$ cat config.mk
export PLATFORM = asap7
export DESIGN_NAME = calc_cmd_sequencer
export DESIGN_NICKNAME = d
export VERILOG_FILES = /design/src/rtl/calc_cmd_sequencer.sv
export SDC_FILE = /design/constraint.sdc
export NUM_CORES = 1
export LEC_CHECK = 0
export BUFFER_PORTS_ARGS = -buffer_cell BUFx2_ASAP7_75t_R
export CORE_AREA = 2 2 18.9 17.4
export CORNER = BC
export CTS_BUF_LIST = BUFx4_ASAP7_75t_R BUFx8_ASAP7_75t_R
export DETAILED_ROUTE_END_ITERATION = 7
export DIE_AREA = 0 0 20.9 19.4
export GPL_TIMING_DRIVEN = 1
export PLACE_DENSITY_LB_ADDON = 0.08
export SKIP_LAST_GASP = 1
export SLEW_MARGIN = 15
export SYNTH_ARGS = -nofsm -noshare
export SYNTH_HDL_FRONTEND = slang
export SYNTH_SLANG_ARGS = --single-unit
$ cat constraint.sdc
# times in ps, capacitances in fF
create_clock -name clock -period 250 [get_ports clock]
set_input_delay 12.5 -clock clock [delete_from_list [all_inputs] [get_ports clock]]
set_output_delay 12.5 -clock clock [all_outputs]
set_load 2 [all_outputs]
$ cat src/rtl/calc_cmd_sequencer.sv
// Keypad command sequencer: replays a latched BCD request to the calculator as
// keystrokes, then follows the busy/ready handshake to capture the result.
module calc_cmd_sequencer #(
    parameter int unsigned TIMEOUT    = 127,
    parameter int unsigned MAX_DIGITS = 8
) (
    input  logic        clock,
    input  logic        reset,
    input  logic        start,
    input  logic [31:0] op_a_bcd,
    input  logic [3:0]  op_a_len,
    input  logic [31:0] op_b_bcd,
    input  logic [3:0]  op_b_len,
    input  logic [1:0]  op,
    input  logic [1:0]  status,
    input  logic [31:0] result,
    output logic [3:0]  cmd,
    output logic        busy,
    output logic        done,
    output logic        error,
    output logic [31:0] result_q
);

    localparam int unsigned CNT_W = (TIMEOUT >= 2) ? $clog2(TIMEOUT) : 1;
    localparam logic [CNT_W-1:0] CNT_LAST = CNT_W'(TIMEOUT - 1);
    localparam logic [3:0] MAX_LEN = 4'(MAX_DIGITS);

    localparam logic [3:0] CMD_ADD = 4'hA;
    localparam logic [3:0] CMD_SUB = 4'hB;
    localparam logic [3:0] CMD_MUL = 4'hC;
    localparam logic [3:0] CMD_NOP = 4'hD;
    localparam logic [3:0] CMD_EQ  = 4'hE;
    localparam logic [3:0] CMD_CLR = 4'hF;

    localparam logic [1:0] ST_READY = 2'b00;
    localparam logic [1:0] ST_BUSY  = 2'b01;
    localparam logic [1:0] ST_ERR   = 2'b10;

    typedef enum logic [3:0] {
        S_IDLE,
        S_CLR,
        S_SEND_A,
        S_SEND_OP,
        S_SEND_B,
        S_SEND_EQ,
        S_WAIT_BUSY,
        S_WAIT_DONE,
        S_DONE
    } state_t;

    state_t           state;
    logic [31:0]      a_q;
    logic [31:0]      b_q;
    logic [3:0]       a_len_q;
    logic [3:0]       b_len_q;
    logic [1:0]       op_q;
    logic [2:0]       idx;
    logic [CNT_W-1:0] wait_cnt;

    logic req_ok_c;
    logic advance_c;
    logic fault_c;

    function automatic logic [3:0] digit_at(input logic [31:0] bcd, input logic [2:0] i);
        return bcd[{i, 2'b00} +: 4];
    endfunction

    function automatic logic [3:0] op_code(input logic [1:0] o);
        case (o)
            2'b00:   return CMD_ADD;
            2'b01:   return CMD_SUB;
            default: return CMD_MUL;
        endcase
    endfunction

    // Request validation, handshake progress and abort conditions (calculator error or timeout)
    always_comb begin
        req_ok_c  = (op_a_len != 4'd0) && (op_a_len <= MAX_LEN) &&
                    (op_b_len != 4'd0) && (op_b_len <= MAX_LEN) && (op != 2'b11);
        advance_c = ((state == S_WAIT_BUSY) && (status == ST_BUSY)) ||
                    ((state == S_WAIT_DONE) && (status == ST_READY));
        fault_c   = 1'b0;
        if ((state != S_IDLE) && (state != S_DONE) && (status == ST_ERR)) begin
            fault_c = 1'b1;
        end
        if (((state == S_WAIT_BUSY) || (state == S_WAIT_DONE)) &&
            (wait_cnt == CNT_LAST) && !advance_c) begin
            fault_c = 1'b1;
        end
    end

    // Sequencer FSM; cmd is registered so it always reflects the state just entered
    always_ff @(posedge clock or negedge reset) begin
        if (!reset) begin
            state    <= S_IDLE;
            cmd      <= CMD_NOP;
            busy     <= 1'b0;
            done     <= 1'b0;
            error    <= 1'b0;
            result_q <= 32'd0;
            a_q      <= 32'd0;
            b_q      <= 32'd0;
            a_len_q  <= 4'd0;
            b_len_q  <= 4'd0;
            op_q     <= 2'b00;
            idx      <= 3'd0;
            wait_cnt <= '0;
        end else begin
            done <= 1'b0;
            if (fault_c) begin
                // Abort: one CLR keystroke while already back in IDLE
                state    <= S_IDLE;
                cmd      <= CMD_CLR;
                busy     <= 1'b0;
                error    <= 1'b1;
                idx      <= 3'd0;
                wait_cnt <= '0;
            end else begin
                case (state)
                    S_IDLE: begin
                        cmd <= CMD_NOP;
                        if (start) begin
                            if (req_ok_c) begin
                                a_q     <= op_a_bcd;
                                b_q     <= op_b_bcd;
                                a_len_q <= op_a_len;
                                b_len_q <= op_b_len;
                                op_q    <= op;
                                error   <= 1'b0;
                                busy    <= 1'b1;
                                cmd     <= CMD_CLR;
                                state   <= S_CLR;
                            end else begin
                                error <= 1'b1;
                            end
                        end
                    end
                    S_CLR: begin
                        idx   <= 3'(a_len_q - 4'd1);
                        cmd   <= digit_at(a_q, 3'(a_len_q - 4'd1));
                        state <= S_SEND_A;
                    end
                    S_SEND_A: begin
                        if (idx == 3'd0) begin
                            cmd   <= op_code(op_q);
                            state <= S_SEND_OP;
                        end else begin
                            idx <= idx - 3'd1;
                            cmd <= digit_at(a_q, idx - 3'd1);
                        end
                    end
                    S_SEND_OP: begin
                        idx   <= 3'(b_len_q - 4'd1);
                        cmd   <= digit_at(b_q, 3'(b_len_q - 4'd1));
                        state <= S_SEND_B;
                    end
                    S_SEND_B: begin
                        if (idx == 3'd0) begin
                            cmd   <= CMD_EQ;
                            state <= S_SEND_EQ;
                        end else begin
                            idx <= idx - 3'd1;
                            cmd <= digit_at(b_q, idx - 3'd1);
                        end
                    end
                    S_SEND_EQ: begin
                        cmd      <= CMD_NOP;
                        wait_cnt <= '0;
                        state    <= S_WAIT_BUSY;
                    end
                    S_WAIT_BUSY: begin
                        cmd <= CMD_NOP;
                        if (advance_c) begin
                            wait_cnt <= '0;
                            state    <= S_WAIT_DONE;
                        end else begin
                            wait_cnt <= wait_cnt + CNT_W'(1);
                        end
                    end
                    S_WAIT_DONE: begin
                        cmd <= CMD_NOP;
                        if (advance_c) begin
                            result_q <= result;
                            done     <= 1'b1;
                            wait_cnt <= '0;
                            state    <= S_DONE;
                        end else begin
                            wait_cnt <= wait_cnt + CNT_W'(1);
                        end
                    end
                    S_DONE: begin
                        cmd   <= CMD_NOP;
                        busy  <= 1'b0;
                        state <= S_IDLE;
                    end
                    default: begin
                        cmd   <= CMD_NOP;
                        busy  <= 1'b0;
                        state <= S_IDLE;
                    end
                endcase
            end
        end
    end

endmodule

# Yosys cells after proc, flatten, opt, wreduce, memory -nomap -nowiden
# Cells that the tools add are included.
# op_classes
addsub	4
magnitude_cmp	2
eq_ne	21
shift	4
n_mux	34
bitwise	1
n_reduce_logical	33
# op_table
operator	n
indexed part select 32 x 6 -> 4 bit	4
2-to-1 mux 4 bit	10
case mux 4 bit (8 select lines)	1
inequality test 3 bit, second input constant	7
case mux 4 bit (5 select lines)	1
equality test 4 x 3 -> 1 bit, second input constant	4
nonzero test 4 bit	4
2-to-1 mux 7 bit	2
case mux 7 bit (2 select lines)	1
2-to-1 mux 1 bit	12
logical AND 1 bit	10
case mux 3 bit (3 select lines)	1
subtractor 3 x 1 -> 3 bit, second input constant	3
equality test 4 x 2 -> 1 bit, second input constant	2
less-or-equal comparator 4 bit, second input constant	2
adder 7 x 1 -> 7 bit, second input constant	1
equality test 7 bit, second input constant	1
OR reduction 7 bit	1
2-to-1 mux 3 bit	2
case mux 3 bit (2 select lines)	1
AND reduction 3 bit	2
AND reduction 6 bit	1
equality test 2 x 1 -> 1 bit, second input constant	2
equality test 4 x 1 -> 1 bit, second input constant	1
17 further kinds	23
# totals
register_bits	125
input_bits	111
out_inout_bits	39
wordCells	112

# Longest topological paths before layout
# Gate-level depths: netlist of the first run.
# depth
word_depth	9
ltp_mapped	8

# Worst setup path after synthesis of the first run
# No wires, ideal clock.
# synth_timing
path_type	reg2reg
startpoint	register state[0]
endpoint	register wait_cnt[6]
setup_ps	14.6
arrival_time_ps	205.1
t_required_ps	235.4
setup_slack_ps	30.3
stages_incl_launch_ff	7
n_path_buf	0
cell_sequence	DFFASRHQNx1 -> AND3x1 -> OR3x1 -> AO21x1 -> OR5x1 -> XOR2x2 -> AND2x2
# synth_between
elab_chain_cells	7
# synth_rtl
item	line	source
start, declared	51	state_t state;
start signal, assigned	95	state <= S_IDLE;
start signal, assigned	112	state <= S_IDLE;
start signal, assigned	132	state <= S_CLR;
equality test 4 x 3 -> 1 bit, on equally long branches	n/a	
logical AND 1 bit, on equally long branches	80, 81	
logical OR 1 bit	80	advance_c = ((state == S_WAIT_BUSY) && (status == ST_BUSY)) ||
logical NOT 1 bit	87	(wait_cnt == CNT_LAST) && !advance_c) begin
logical AND 1 bit	87	
2-to-1 mux 1 bit	86	if (((state == S_WAIT_BUSY) || (state == S_WAIT_DONE)) &&
nonzero test 3 bit (no line) or 2-to-1 mux 7 bit (tied branches)	n/a	
end signal, assigned	177	wait_cnt <= wait_cnt + CNT_W'(1);
end signal, assigned	188	wait_cnt <= wait_cnt + CNT_W'(1);
end, declared	58	logic [CNT_W-1:0] wait_cnt;
# Parallel ways exist; a longest one is shown, timed or not.
# A chain may end at the register's enable or synchronous reset.

# Final worst setup path of the first run
# layout_timing
startpoint	register state[1]
endpoint	register b_q[29]
# layout_between
elab_chain_cells	8
# layout_rtl
item	line	source
equality test 4 x 3 -> 1 bit, on equally long branches	80, 86, 81	
logical AND 1 bit, on equally long branches	80, 81	
logical OR 1 bit	80	
logical NOT 1 bit	87	
logical AND 1 bit	87	
2-to-1 mux 1 bit	86	
NOT 1 bit (no line)	n/a	
AND reduction 4 bit (no line) *	n/a	
end signal, assigned	125	b_q <= op_b_bcd;
end, declared	53	logic [31:0] b_q;
# Every way passes the cells marked *; elsewhere a longest branch is shown, timed or not.

==> qor.yml, run 1 <==
hold_slack_ps: 0.951
die-height_um: 19.4
wl_m4_um: 255
grt_util_m4_pct: 2.74
drc_errors: 0
vias: 9399
switching_power_mw: 1.84
min-delay-path-class: "input port to flop"
synth_simple_gate_area_share_pct: 22.8
worst-setup-path-type: "flop to flop"
ys_seq_area_share_pct: 47.0
finalSetupTns_ps: 0
fin_total_pwr_mw: 4.82
end_kind: "flop"
synth_comb_area_leader: "simple AND/OR/NAND/NOR gates"
synth-xor-area-share_pct: 0.636
yosys.area_share.adder_pct: 0
first_pass_iters: 4
cts-root-buf: "BUFx4"
dr.first_iter.drc_count: 241
report.final.slew_viol_count: 0
critPathMaxFanout: 27
clock-sinks: 125
maxCapViolations: 0
cts_tree: "done"
io_buffers: 149
r2r_cells: 8
drt-vias-per-instance: 6.25
drt-m2-wl_um: 1190
first_global_vias: 8071
grt_usage_pct: 8.17
fin_skew_ps: 4.60
dpl-instance-area_um2: 120
initial_core_util_pct: 39.6
fp-row-count: 56
grtUsagem3_pct: 15.1
max_freq_mhz: 4280
pwr-share-seq_pct: 31.9
clk_latency_ps: 60
critPathLaunchType: "flop"
cts_buffer_depth: 2
pre_cts_ws_ps: 25.9
setup_ws_ps: 16.4
num_antenna_cells: 0
ys_seq_elements: 125
hold_depth: 5
fill_cells: 1455
syn-cell-area_um2: 101
synth_warnings: 1
critPathArrivalTime_ps: 279
ioPinCount: 150
ir_drop_mv: 8.00
ctsHtreeMaxLevel: 4
netSwitchingFraction_pct: 38.2
busiest_layer: "M2"
setup_viol: 0
synth_compound_area_share_pct: 22.6
power.density_nw_per_um2: 31700
rsz0062_at_grt: "false"
die_w_um: 20.9
fp.coreArea_um2: 255
fin_crit_sh_pct: 93.5
synth.area.top_cells: "DFFASRHQNx1 (47%), AO21x1 (13%), AND2x2 (5.6%), NOR2x1 (4.3%), AND3x1 (3.8%)"
synth_cell_type_count: 37
fin_area_um2: 152
die_area_um2: 405
clk_pin_slew_ps: 13
p_int_mw: 2.98
area_growth_pct: 51.1
drive_above_1_share_pct: 50.3
fin_crit_ps: 234
syn_area_per_cell_um2: 0.136
p_clk_share_pct: 15.0
worst_pin_slew_ps: 163
hold_viol: 0
crit_required_ps: 295
use_m2_pct: 19.5
postRouteAntennaNets: 0
gp_congestion: 0.582
nets: 1491
grt_max_degree: 55
grt_first_pass_wirelength_um: 4260
hpwl_um: 2010
synth_cells: 739
synth_top_cell_by_area: "DFFASRHQNx1"
cts_buffers: 17
synth_top_area_share_pct: 47.0
wire_per_inst_um: 1.94
combPwrFrac_pct: 53.1
slew_headroom_pct: 49.2
finalWirelength_um: 2930
grt_overflow: 0
ctsResizeCount: 0
m3WireLength_um: 1350
status: "complete, no violations"
p_leak_nw: 79.7
==> logic make-up after synthesis <==
kind of cell,count (synthesis)
xor gates and xnor gates,4
buffers and inverters,127
DFF,125
other,1
AOI/OAI and AO/OA,227
and+or+nand+nor,255
==> metrics by stage <==
stage,utilization (%),instances
2_1_floorplan,-,863
3_3_place_gp,47.2,1112
3_5_place_dp,47.2,1112
4_1_cts,56.1,1375
5_1_grt,59.8,1505
6_report,59.8,1505
==> power by group through the flow <==
stage,sequential [mW],combinational (mW),clock [mW]
after floorplan,1.49,1.87,0
after global placement,1.57,2.24,0
after detailed placement,1.56,2.24,0
after CTS,1.55,2.48,0.735
after global routing,1.56,2.67,0.755
final,1.54,2.56,0.724
==> worst paths after layout <==
path | from | slack (ps) | end
max | state[1] | 16 | b_q[29]
max in group asynchronous | reset | 173 | a_q[14]
max reg2reg | state[1] | 16 | b_q[29]
min in group asynchronous | reset | 6 | b_q[4]
min | result[25] | 1 | result_q[25]
min reg2reg | result_q[5] | 48 | result_q[5]
==> worst max-delay path, cell delays in order (launching register included) <==
cell         delay, ps
DFFASRHQNx1         55
BUFx3               25
AND4x1              30
BUFx3               23
NAND2x1             11
BUFx6f              21
NAND2x1             14
OA21x2              17
BUFx2               12
==> flip-flops by register name, indices dropped and copies added (netlist names) <==
register  count
b_len_q       3
result_q     32
a_q          32
state         4
error         1
wait_cnt      7
idx           3
b_q          32
cmd           4
done          1
busy          1
op_q          2
a_len_q       3
==> metal layers <==
metal / share of wire [%] / vias to the layer above
M2: 41 / 5101
M6: 0 / 0
M1: - / 3665
M4: 8.7 / 110
M7: 0 / -
M5: 4.3 / 0
M3: 46 / 523
==> cells in the mapped netlist (all sizes together) <==
| cell type | instances |
|---|---|
| OA22 | 2 |
| OA21 | 18 |
| INV | 83 |
| AO221 | 5 |
| OR4 | 10 |
| AND4 | 8 |
| AO33 | 1 |
| AOI21 | 7 |
| OR2 | 9 |
| AND2 | 65 |
| NOR3 | 1 |
| OR5 | 2 |
| DFFASRHQN | 125 |
| NAND2 | 44 |
| OA211 | 23 |
| AO22 | 3 |
| OAI22 | 2 |
| OR3 | 21 |
| XNOR2 | 3 |
| OAI21 | 4 |
| XOR2 | 1 |
| NOR2 | 50 |
| BUF | 44 |
| AOI221 | 2 |
| OA222 | 2 |
| AOI211 | 1 |
| TIEHI | 1 |
| AO21 | 147 |
| AO32 | 5 |
| NAND3 | 1 |
| OA33 | 1 |
| AOI22 | 3 |
| AO222 | 1 |
| AND3 | 44 |
==> layout make-up <==
cell class / count / area (µm²) / area share (%)
Inverter: 83 / 3.63 / 2.38
Tap cell: 112 / 3.27 / 2.14
Clock inverter: 15 / 2.78 / 1.83
Tie cell: 125 / 5.47 / 3.59
Multi-Input combinational cell: 486 / 46.4 / 30.5
Timing Repair Buffer: 542 / 40.5 / 26.6
Clock buffer: 17 / 2.90 / 1.90
Sequential cell: 125 / 47.4 / 31.1
==> cells in the final DEF (no fill, tap or decap), types with 3 or more instances in the layout <==
master / instances
AND3x1: 44
TIEHIx1: 125
OR3x1: 21
OA211x2: 23
AO221x1: 5
INVx1: 83
NOR2x1: 50
AOI21x1: 7
XNOR2x2: 3
AO22x1: 3
OA21x2: 18
DFFASRHQNx1: 125
AND4x1: 8
OR2x2: 9
NAND2x1: 44
BUFx6f: 8
AND2x2: 64
INVx5: 4
AO32x1: 5
INVx4: 3
AOI22x1: 3
OR4x1: 10
BUFx3: 29
CKINVDCx5p33: 4
BUFx2: 505
OAI21x1: 4
AO21x1: 147
BUFx8: 16
==> what timing repair did <==
item	4_1_cts	5_1_grt
hold endpoints to repair	155	117
hold buffers	231	126
setup buffers	0	4
setup endpoints to repair	0	2
(Power assumes the default switching activity.)
==> run 2: changes to the inputs <==
CORE_AREA = 2 2 17.9 16.5   (was 2 2 18.9 17.4)
DIE_AREA = 0 0 19.9 18.5   (was 0 0 20.9 19.4)
==> run 2 against run 1 <==
Compared with the run above: combinational power hardly changed; setup slack improved by 0.10 ps; sequential power about the same; die area is 9.2% lower; sequential cell count stayed put; clock-buffer cell count is 1 higher; largest power group unchanged; critical endpoint is now a_q[7]; routed wire length shrank 1.3%; via count rose by 1.0%.
==> qor.yml, run 2 (synthesis results as in run 1) <==
status: "complete, no violations"  # unchanged
max_freq_mhz: 4280  # about the same
reg2reg_to: "a_q[7]"  # was b_q[29]
die-height_um: 18.5  # was 19.4 µm
fin_skew_ps: 8.68  # was 4.60 ps
end_kind: "flop"  # unchanged
crit_top_cell: "BUFx6f"
fp.coreArea_um2: 226  # was 255 µm²
crit_family: "simple AND/OR/NAND/NOR gates"  # was buffers and inverters
vias: 9495  # was 9399
reg_top3: "a_q x32, b_q x32, result_q x32"  # unchanged
final_common_cell: "BUFx2"  # unchanged
pwr-share-seq_pct: 32.1  # was 31.9%
dr.first_iter.drc_count: 188  # was 241
clk_pin_slew_ps: 16  # was 13 ps
hpwl_um: 1940  # was 2010 µm
setup_viol: 0  # unchanged
p_clk_share_pct: 15.2  # was 15.0%
finalWirelength_um: 2890  # was 2930 µm
critPathBufInv: 3  # was 4
maxCapViolations: 0  # unchanged
clock-sinks: 125  # unchanged
cts_tree: "done"  # unchanged
hold_viol: 0  # unchanged
cts_buffers: 17  # unchanged
fill_cells: 1188  # was 1455
wire_per_inst_um: 1.93  # was 1.94 µm
drive_above_1_share_pct: 50.4  # was 50.3%
r2r_cells: 7  # was 8
wl_m4_um: 298  # was 255 µm
ctsHtreeMaxLevel: 4  # unchanged
p_int_mw: 3.00  # was 2.98 mW
critPathMaxFanout: 32  # was 27
rr_startpoint: "state[2]"  # was state[1]
power.density_nw_per_um2: 31800  # was 31700 nW/µm²
ff2ff_setup_slack_ps: 16  # about the same
nets: 1492  # was 1491
num_antenna_cells: 0  # unchanged
fin_crit_ps: 234  # about the same
first_pass_iters: 4  # unchanged
fin_crit_sh_pct: 93.4  # was 93.5%
report.final.slew_viol_count: 0  # unchanged
io_buffers: 149  # unchanged
cts_buffer_depth: 2  # unchanged
combPwrFrac_pct: 52.7  # was 53.1%
slew_headroom_pct: 61.3  # was 49.2%
first_global_vias: 8214  # was 8071
postRouteAntennaNets: 0  # unchanged
netSwitchingFraction_pct: 38.0  # was 38.2%
crit_required_ps: 307  # was 295 ps
gp_congestion: 0.579  # was 0.582
grt_overflow: 0  # unchanged
initial_core_util_pct: 44.5  # was 39.6%
critPathArrivalTime_ps: 291  # was 279 ps
min-delay-path-class: "input port to flop"  # unchanged
final_cell_mix: "BUFx2 (507), AO21x1 (147), DFFASRHQNx1 (125), TIEHIx1 (125), INVx1 (83)"  # was BUFx2 (505), AO21x1 (147), DFFASRHQNx1 (125), TIEHIx1 (125), INVx1 (83)
switching_power_mw: 1.84  # about the same
drt-m2-wl_um: 1080  # was 1190 µm
fin_total_pwr_mw: 4.84  # was 4.82 mW
worst-setup-path-type: "flop to flop"  # unchanged
ioPinCount: 150  # unchanged
grt_usage_pct: 8.96  # was 8.17%
crit_end: "a_q[7]"  # was b_q[29]
hold_slack_ps: 0.592  # was 0.951 ps
p_leak_nw: 79.7  # about the same
clk_latency_ps: 63  # was 60 ps
grt_first_pass_wirelength_um: 4250  # was 4260 µm
drc_errors: 0  # unchanged
cts-root-buf: "BUFx4"  # unchanged
worst_pin_slew_ps: 124  # was 163 ps
fp-row-count: 53  # was 56
drt-vias-per-instance: 6.33  # was 6.25
slowest_stage: "DFFASRHQNx1"  # unchanged
ir_drop_mv: 10.2  # was 8.00 mV
crit_path_start: "state[2]"  # was state[1]
die_area_um2: 368  # was 405 µm²
cpPeakStageDelay_ps: 52  # was 55 ps
die_w_um: 19.9  # was 20.9 µm
fin_util_pct: 67.2  # was 59.8%
crit_chain: "BUFx6f, AND4x1, AND2x4, BUFx6f, NOR2x1, AO21x1, BUFx2"  # was BUFx3, AND4x1, BUFx3, NAND2x1, BUFx6f, NAND2x1, OA21x2, BUFx2
m3WireLength_um: 1400  # was 1350 µm
area_growth_pct: 50.9  # was 51.1%
rsz0062_at_grt: "false"  # unchanged
grt_max_degree: 45  # was 55
critPathLaunchType: "flop"  # unchanged
finalSetupTns_ps: 0  # unchanged
cp.depth: 7  # was 8
run 2: cell count changes in the layout (fill, tap and decap cells not counted), sizes merged:
cell | before | now
BUF | 559 | 561
CKINVDC | 6 | 5
run 2: metrics by stage:
stage / area (µm²) / worst slack, ps / std cells
5_1_grt: 152 / 12.2 / 1500
2_1_floorplan: 106 / 30.3 / 863
3_5_place_dp: 120 / 24.0 / 1105
6_report: 152 / 16.5 / 1500
3_3_place_gp: 120 / 26.4 / 1105
4_1_cts: 142 / 9.60 / 1366
run 2: per-layer routing:
| metal | global-route usage (%) | up-vias | part of all wire, % |
|---|---|---|---|
| M7 | 0 | - | 0 |
| M6 | 0 | 0 | 0 |
| M5 | 2.92 | 0 | 3.8 |
| M4 | 2.98 | 111 | 10 |
| M3 | 17.0 | 595 | 49 |
| M2 | 21.1 | 5122 | 37 |
| M1 | - | 3667 | - |
run 2: worst min-delay path by stage:
stage / start / end / slack (ps) / cells past startpoint
floorplan: reset / cmd[0] / -13 / 0
global placement: reset / b_q[29] / 22 / 1
detailed placement: reset / b_q[27] / 21 / 1
CTS: result[15] / result_q[15] / -25 / 3
global route: op_b_bcd[1] / b_q[1] / 0.08 / 5
finish: op[0] / op_q[0] / 0.6 / 5
run 2: repair_timing:
item | in CTS | in global routing
hold buffers | 229 | 130
endpoints found under the hold margin | 159 | 75
endpoints found under the setup margin | 0 | 9
setup buffers | 0 | 4
resized for setup | 0 | 0
run 2: tightest hold or removal path, cell delays in order:
cell,delay (ps)
BUFx2,10
BUFx2,14
BUFx2,13
AO21x1,14
BUFx2,12
run 2: cell type report:
cell class	instances	area, µm²	area share (%)
tie	125	5.47	3.59
multi-input combinational	486	46.4	30.5
tap	106	3.09	2.03
timing repair buffer	543	40.5	26.6
clock buffer	18	3.08	2.02
inverter	83	3.63	2.39
sequential	125	47.4	31.2
clock inverter	14	2.54	1.67
run 2: power by group through the flow:
| stage | sequential, mW | combinational [mW] | clock, mW |
|---|---|---|---|
| final | 1.55 | 2.55 | 0.737 |
| after global routing | 1.57 | 2.65 | 0.765 |
| after CTS | 1.56 | 2.45 | 0.740 |
| after detailed placement | 1.57 | 2.22 | 0 |
| after global placement | 1.58 | 2.21 | 0 |
| after floorplan | 1.49 | 1.87 | 0 |
==> run 3: changes to the inputs <==
CORE_AREA = 2 2 14.4 20.7   (was 2 2 17.9 16.5)
DIE_AREA = 0 0 16.4 22.7   (was 0 0 19.9 18.5)
==> run 3 against run 2 <==
Compared with the run above: hold slack better by 1.4 ps; total power shrank 1.6%; utilization shrank 1.2 points; critical path depth rose by 1; final cell count down 0.20%; sequential share of layout area increased by 0.60 points; via count decreased by 0.73%; die area grew 1.1%; critical path type unchanged.
==> qor.yml, run 3 (synthesis results as in run 1) <==
ff2ff_setup_slack_ps: 3  # was 16 ps
status: "complete, no violations"  # unchanged
wire_per_inst_um: 1.96  # was 1.93 µm
ctsResizeCount: 0  # unchanged
drt-vias-per-instance: 6.30  # was 6.33
postRouteAntennaNets: 0  # unchanged
dpl-instance-area_um2: 121  # was 120 µm²
r2r_cells: 8  # was 7
cts_buffer_depth: 2  # unchanged
cts-root-buf: "BUFx4"  # unchanged
hold_end: "a_q[15]"  # was op_q[0]
grt_overflow: 0  # unchanged
vias: 9426  # was 9495
critPathArrivalTime_ps: 291  # about the same
power.density_nw_per_um2: 31900  # was 31800 nW/µm²
die-height_um: 22.7  # was 18.5 µm
rr_startpoint: "state[0]"  # was state[2]
critPathLaunchType: "flop"  # unchanged
grt_max_degree: 41  # was 45
cts_buffers: 17  # unchanged
final_common_cell: "BUFx2"  # unchanged
switching_power_mw: 1.75  # was 1.84 mW
die_w_um: 16.4  # was 19.9 µm
hpwl_um: 2020  # was 1940 µm
cts_tree: "done"  # unchanged
worst_pin_slew_ps: 142  # was 124 ps
pwr-share-seq_pct: 32.7  # was 32.1%
fp-row-count: 68  # was 53
netSwitchingFraction_pct: 36.8  # was 38.0%
p_leak_nw: 77.8  # was 79.7 nW
fin_area_um2: 149  # was 152 µm²
finalWirelength_um: 2940  # was 2890 µm
clk_latency_ps: 59  # was 63 ps
fin_total_pwr_mw: 4.76  # was 4.84 mW
instances_no_fill: 1497  # was 1500
maxCapViolations: 0  # unchanged
ir_drop_mv: 7.77  # was 10.2 mV
min-delay-path-class: "input port to flop"  # unchanged
gp_congestion: 0.586  # was 0.579
drive_above_1_share_pct: 49.2  # was 50.4%
critPathMaxFanout: 33  # was 32
ctsHtreeMaxLevel: 4  # unchanged
fill_cells: 1242  # was 1188
hold_viol: 0  # unchanged
slew_headroom_pct: 55.7  # was 61.3%
p_clk_share_pct: 14.6  # was 15.2%
max_freq_mhz: 4050  # was 4280 MHz
first_pass_iters: 4  # unchanged
p_int_mw: 3.01  # was 3.00 mW
clock-sinks: 125  # unchanged
fin_crit_ps: 247  # was 234 ps
fin_skew_ps: 3.83  # was 8.68 ps
reg_top3: "a_q x32, b_q x32, result_q x32"  # unchanged
cts_setup_buffers: 0  # unchanged
crit_required_ps: 294  # was 307 ps
combPwrFrac_pct: 52.7  # about the same
fin_crit_sh_pct: 98.7  # was 93.4%
drc_errors: 0  # unchanged
holdCritStartpoint: "op_a_bcd[15]"  # was op[0]
initial_core_util_pct: 44.6  # was 44.5%
worst-setup-path-type: "flop to flop"  # unchanged
grt_first_pass_wirelength_um: 4280  # was 4250 µm
grt_usage_pct: 9.03  # was 8.96%
hold_depth: 5  # unchanged
clk_pin_slew_ps: 12  # was 16 ps
end_kind: "flop"  # unchanged
nets: 1461  # was 1492
io_buffers: 149  # unchanged
dr.first_iter.drc_count: 234  # was 188
final_cell_mix: "BUFx2 (483), AO21x1 (147), DFFASRHQNx1 (125), TIEHIx1 (125), INVx1 (83)"  # was BUFx2 (507), AO21x1 (147), DFFASRHQNx1 (125), TIEHIx1 (125), INVx1 (83)
fp.coreArea_um2: 226  # about the same
reg2reg_to: "result_q[20]"  # was a_q[7]
first_global_vias: 8405  # was 8214
area_growth_pct: 48.0  # was 50.9%
setup_viol: 0  # unchanged
report.final.slew_viol_count: 0  # unchanged
cts_hold_buffers: 233  # was 229
ioPinCount: 150  # unchanged
num_antenna_cells: 0  # unchanged
placed_cells: 1132  # was 1105
die_area_um2: 372  # was 368 µm²
run 3: layout make-up:
| class | instances | area (µm²) | share of cell area (%) |
|---|---|---|---|
| Sequential cell | 125 | 47.4 | 31.8 |
| Clock buffer | 23 | 3.81 | 2.55 |
| Inverter | 83 | 3.63 | 2.43 |
| Multi-Input combinational cell | 486 | 46.4 | 31.1 |
| Clock inverter | 7 | 0.467 | 0.313 |
| Tie cell | 125 | 5.47 | 3.66 |
| Tap cell | 136 | 3.97 | 2.66 |
| Timing Repair Buffer | 512 | 38.1 | 25.5 |
run 3: worst max path at each step:
stage	from	to	slack [ps]	cells after the start
final	state[0]	result_q[20]	3	8
after global routing	state[0]	result_q[0]	-1	8
after CTS	state[0]	result_q[0]	11	8
after detailed placement	state[1]	idx[0]	26	7
after global placement	state[1]	idx[0]	28	7
after floorplan	state[0]	wait_cnt[6]	30	6
run 3: critical path, stage by stage (launching register included):
cell,delay (ps)
DFFASRHQNx1,63
NOR2x1,20
INVx1,11
OR4x1,32
INVx1,10
BUFx3,27
OR2x2,25
OA21x2,16
BUFx2,13
run 3: metal layers:
metal / vias to the layer above / routed length (µm) / track usage, % / part of all wire, %
M3: 592 / 1530 / 19.2 / 52
M1: 3603 / - / - / -
M6: 0 / 0 / 0 / 0
M7: - / 0 / 0 / 0
M5: 0 / 107 / 2.62 / 3.6
M4: 86 / 306 / 3.86 / 10
M2: 5145 / 989 / 18.2 / 34
run 3: stage by stage:
step	util (%)	hold slack (ps)	setup TNS [ps]	worst slack (ps)
3_3_place_gp	53.3	27.3	0	28.2
2_1_floorplan	-	-13.3	0	30.3
3_5_place_dp	53.3	27.4	0	26.4
6_report	66.0	2.01	0	3.20
5_1_grt	66.0	0.0759	-2.56	-1.10
4_1_cts	62.7	-24.9	0	11.2
run 3: power groups by stage:
stage / combinational [mW] / sequential (mW) / clock [mW]
2_1_floorplan: 1.87 / 1.49 / 0
5_1_grt: 2.61 / 1.58 / 0.725
3_5_place_dp: 2.22 / 1.57 / 0
3_3_place_gp: 2.22 / 1.57 / 0
6_report: 2.51 / 1.56 / 0.693
4_1_cts: 2.46 / 1.56 / 0.700
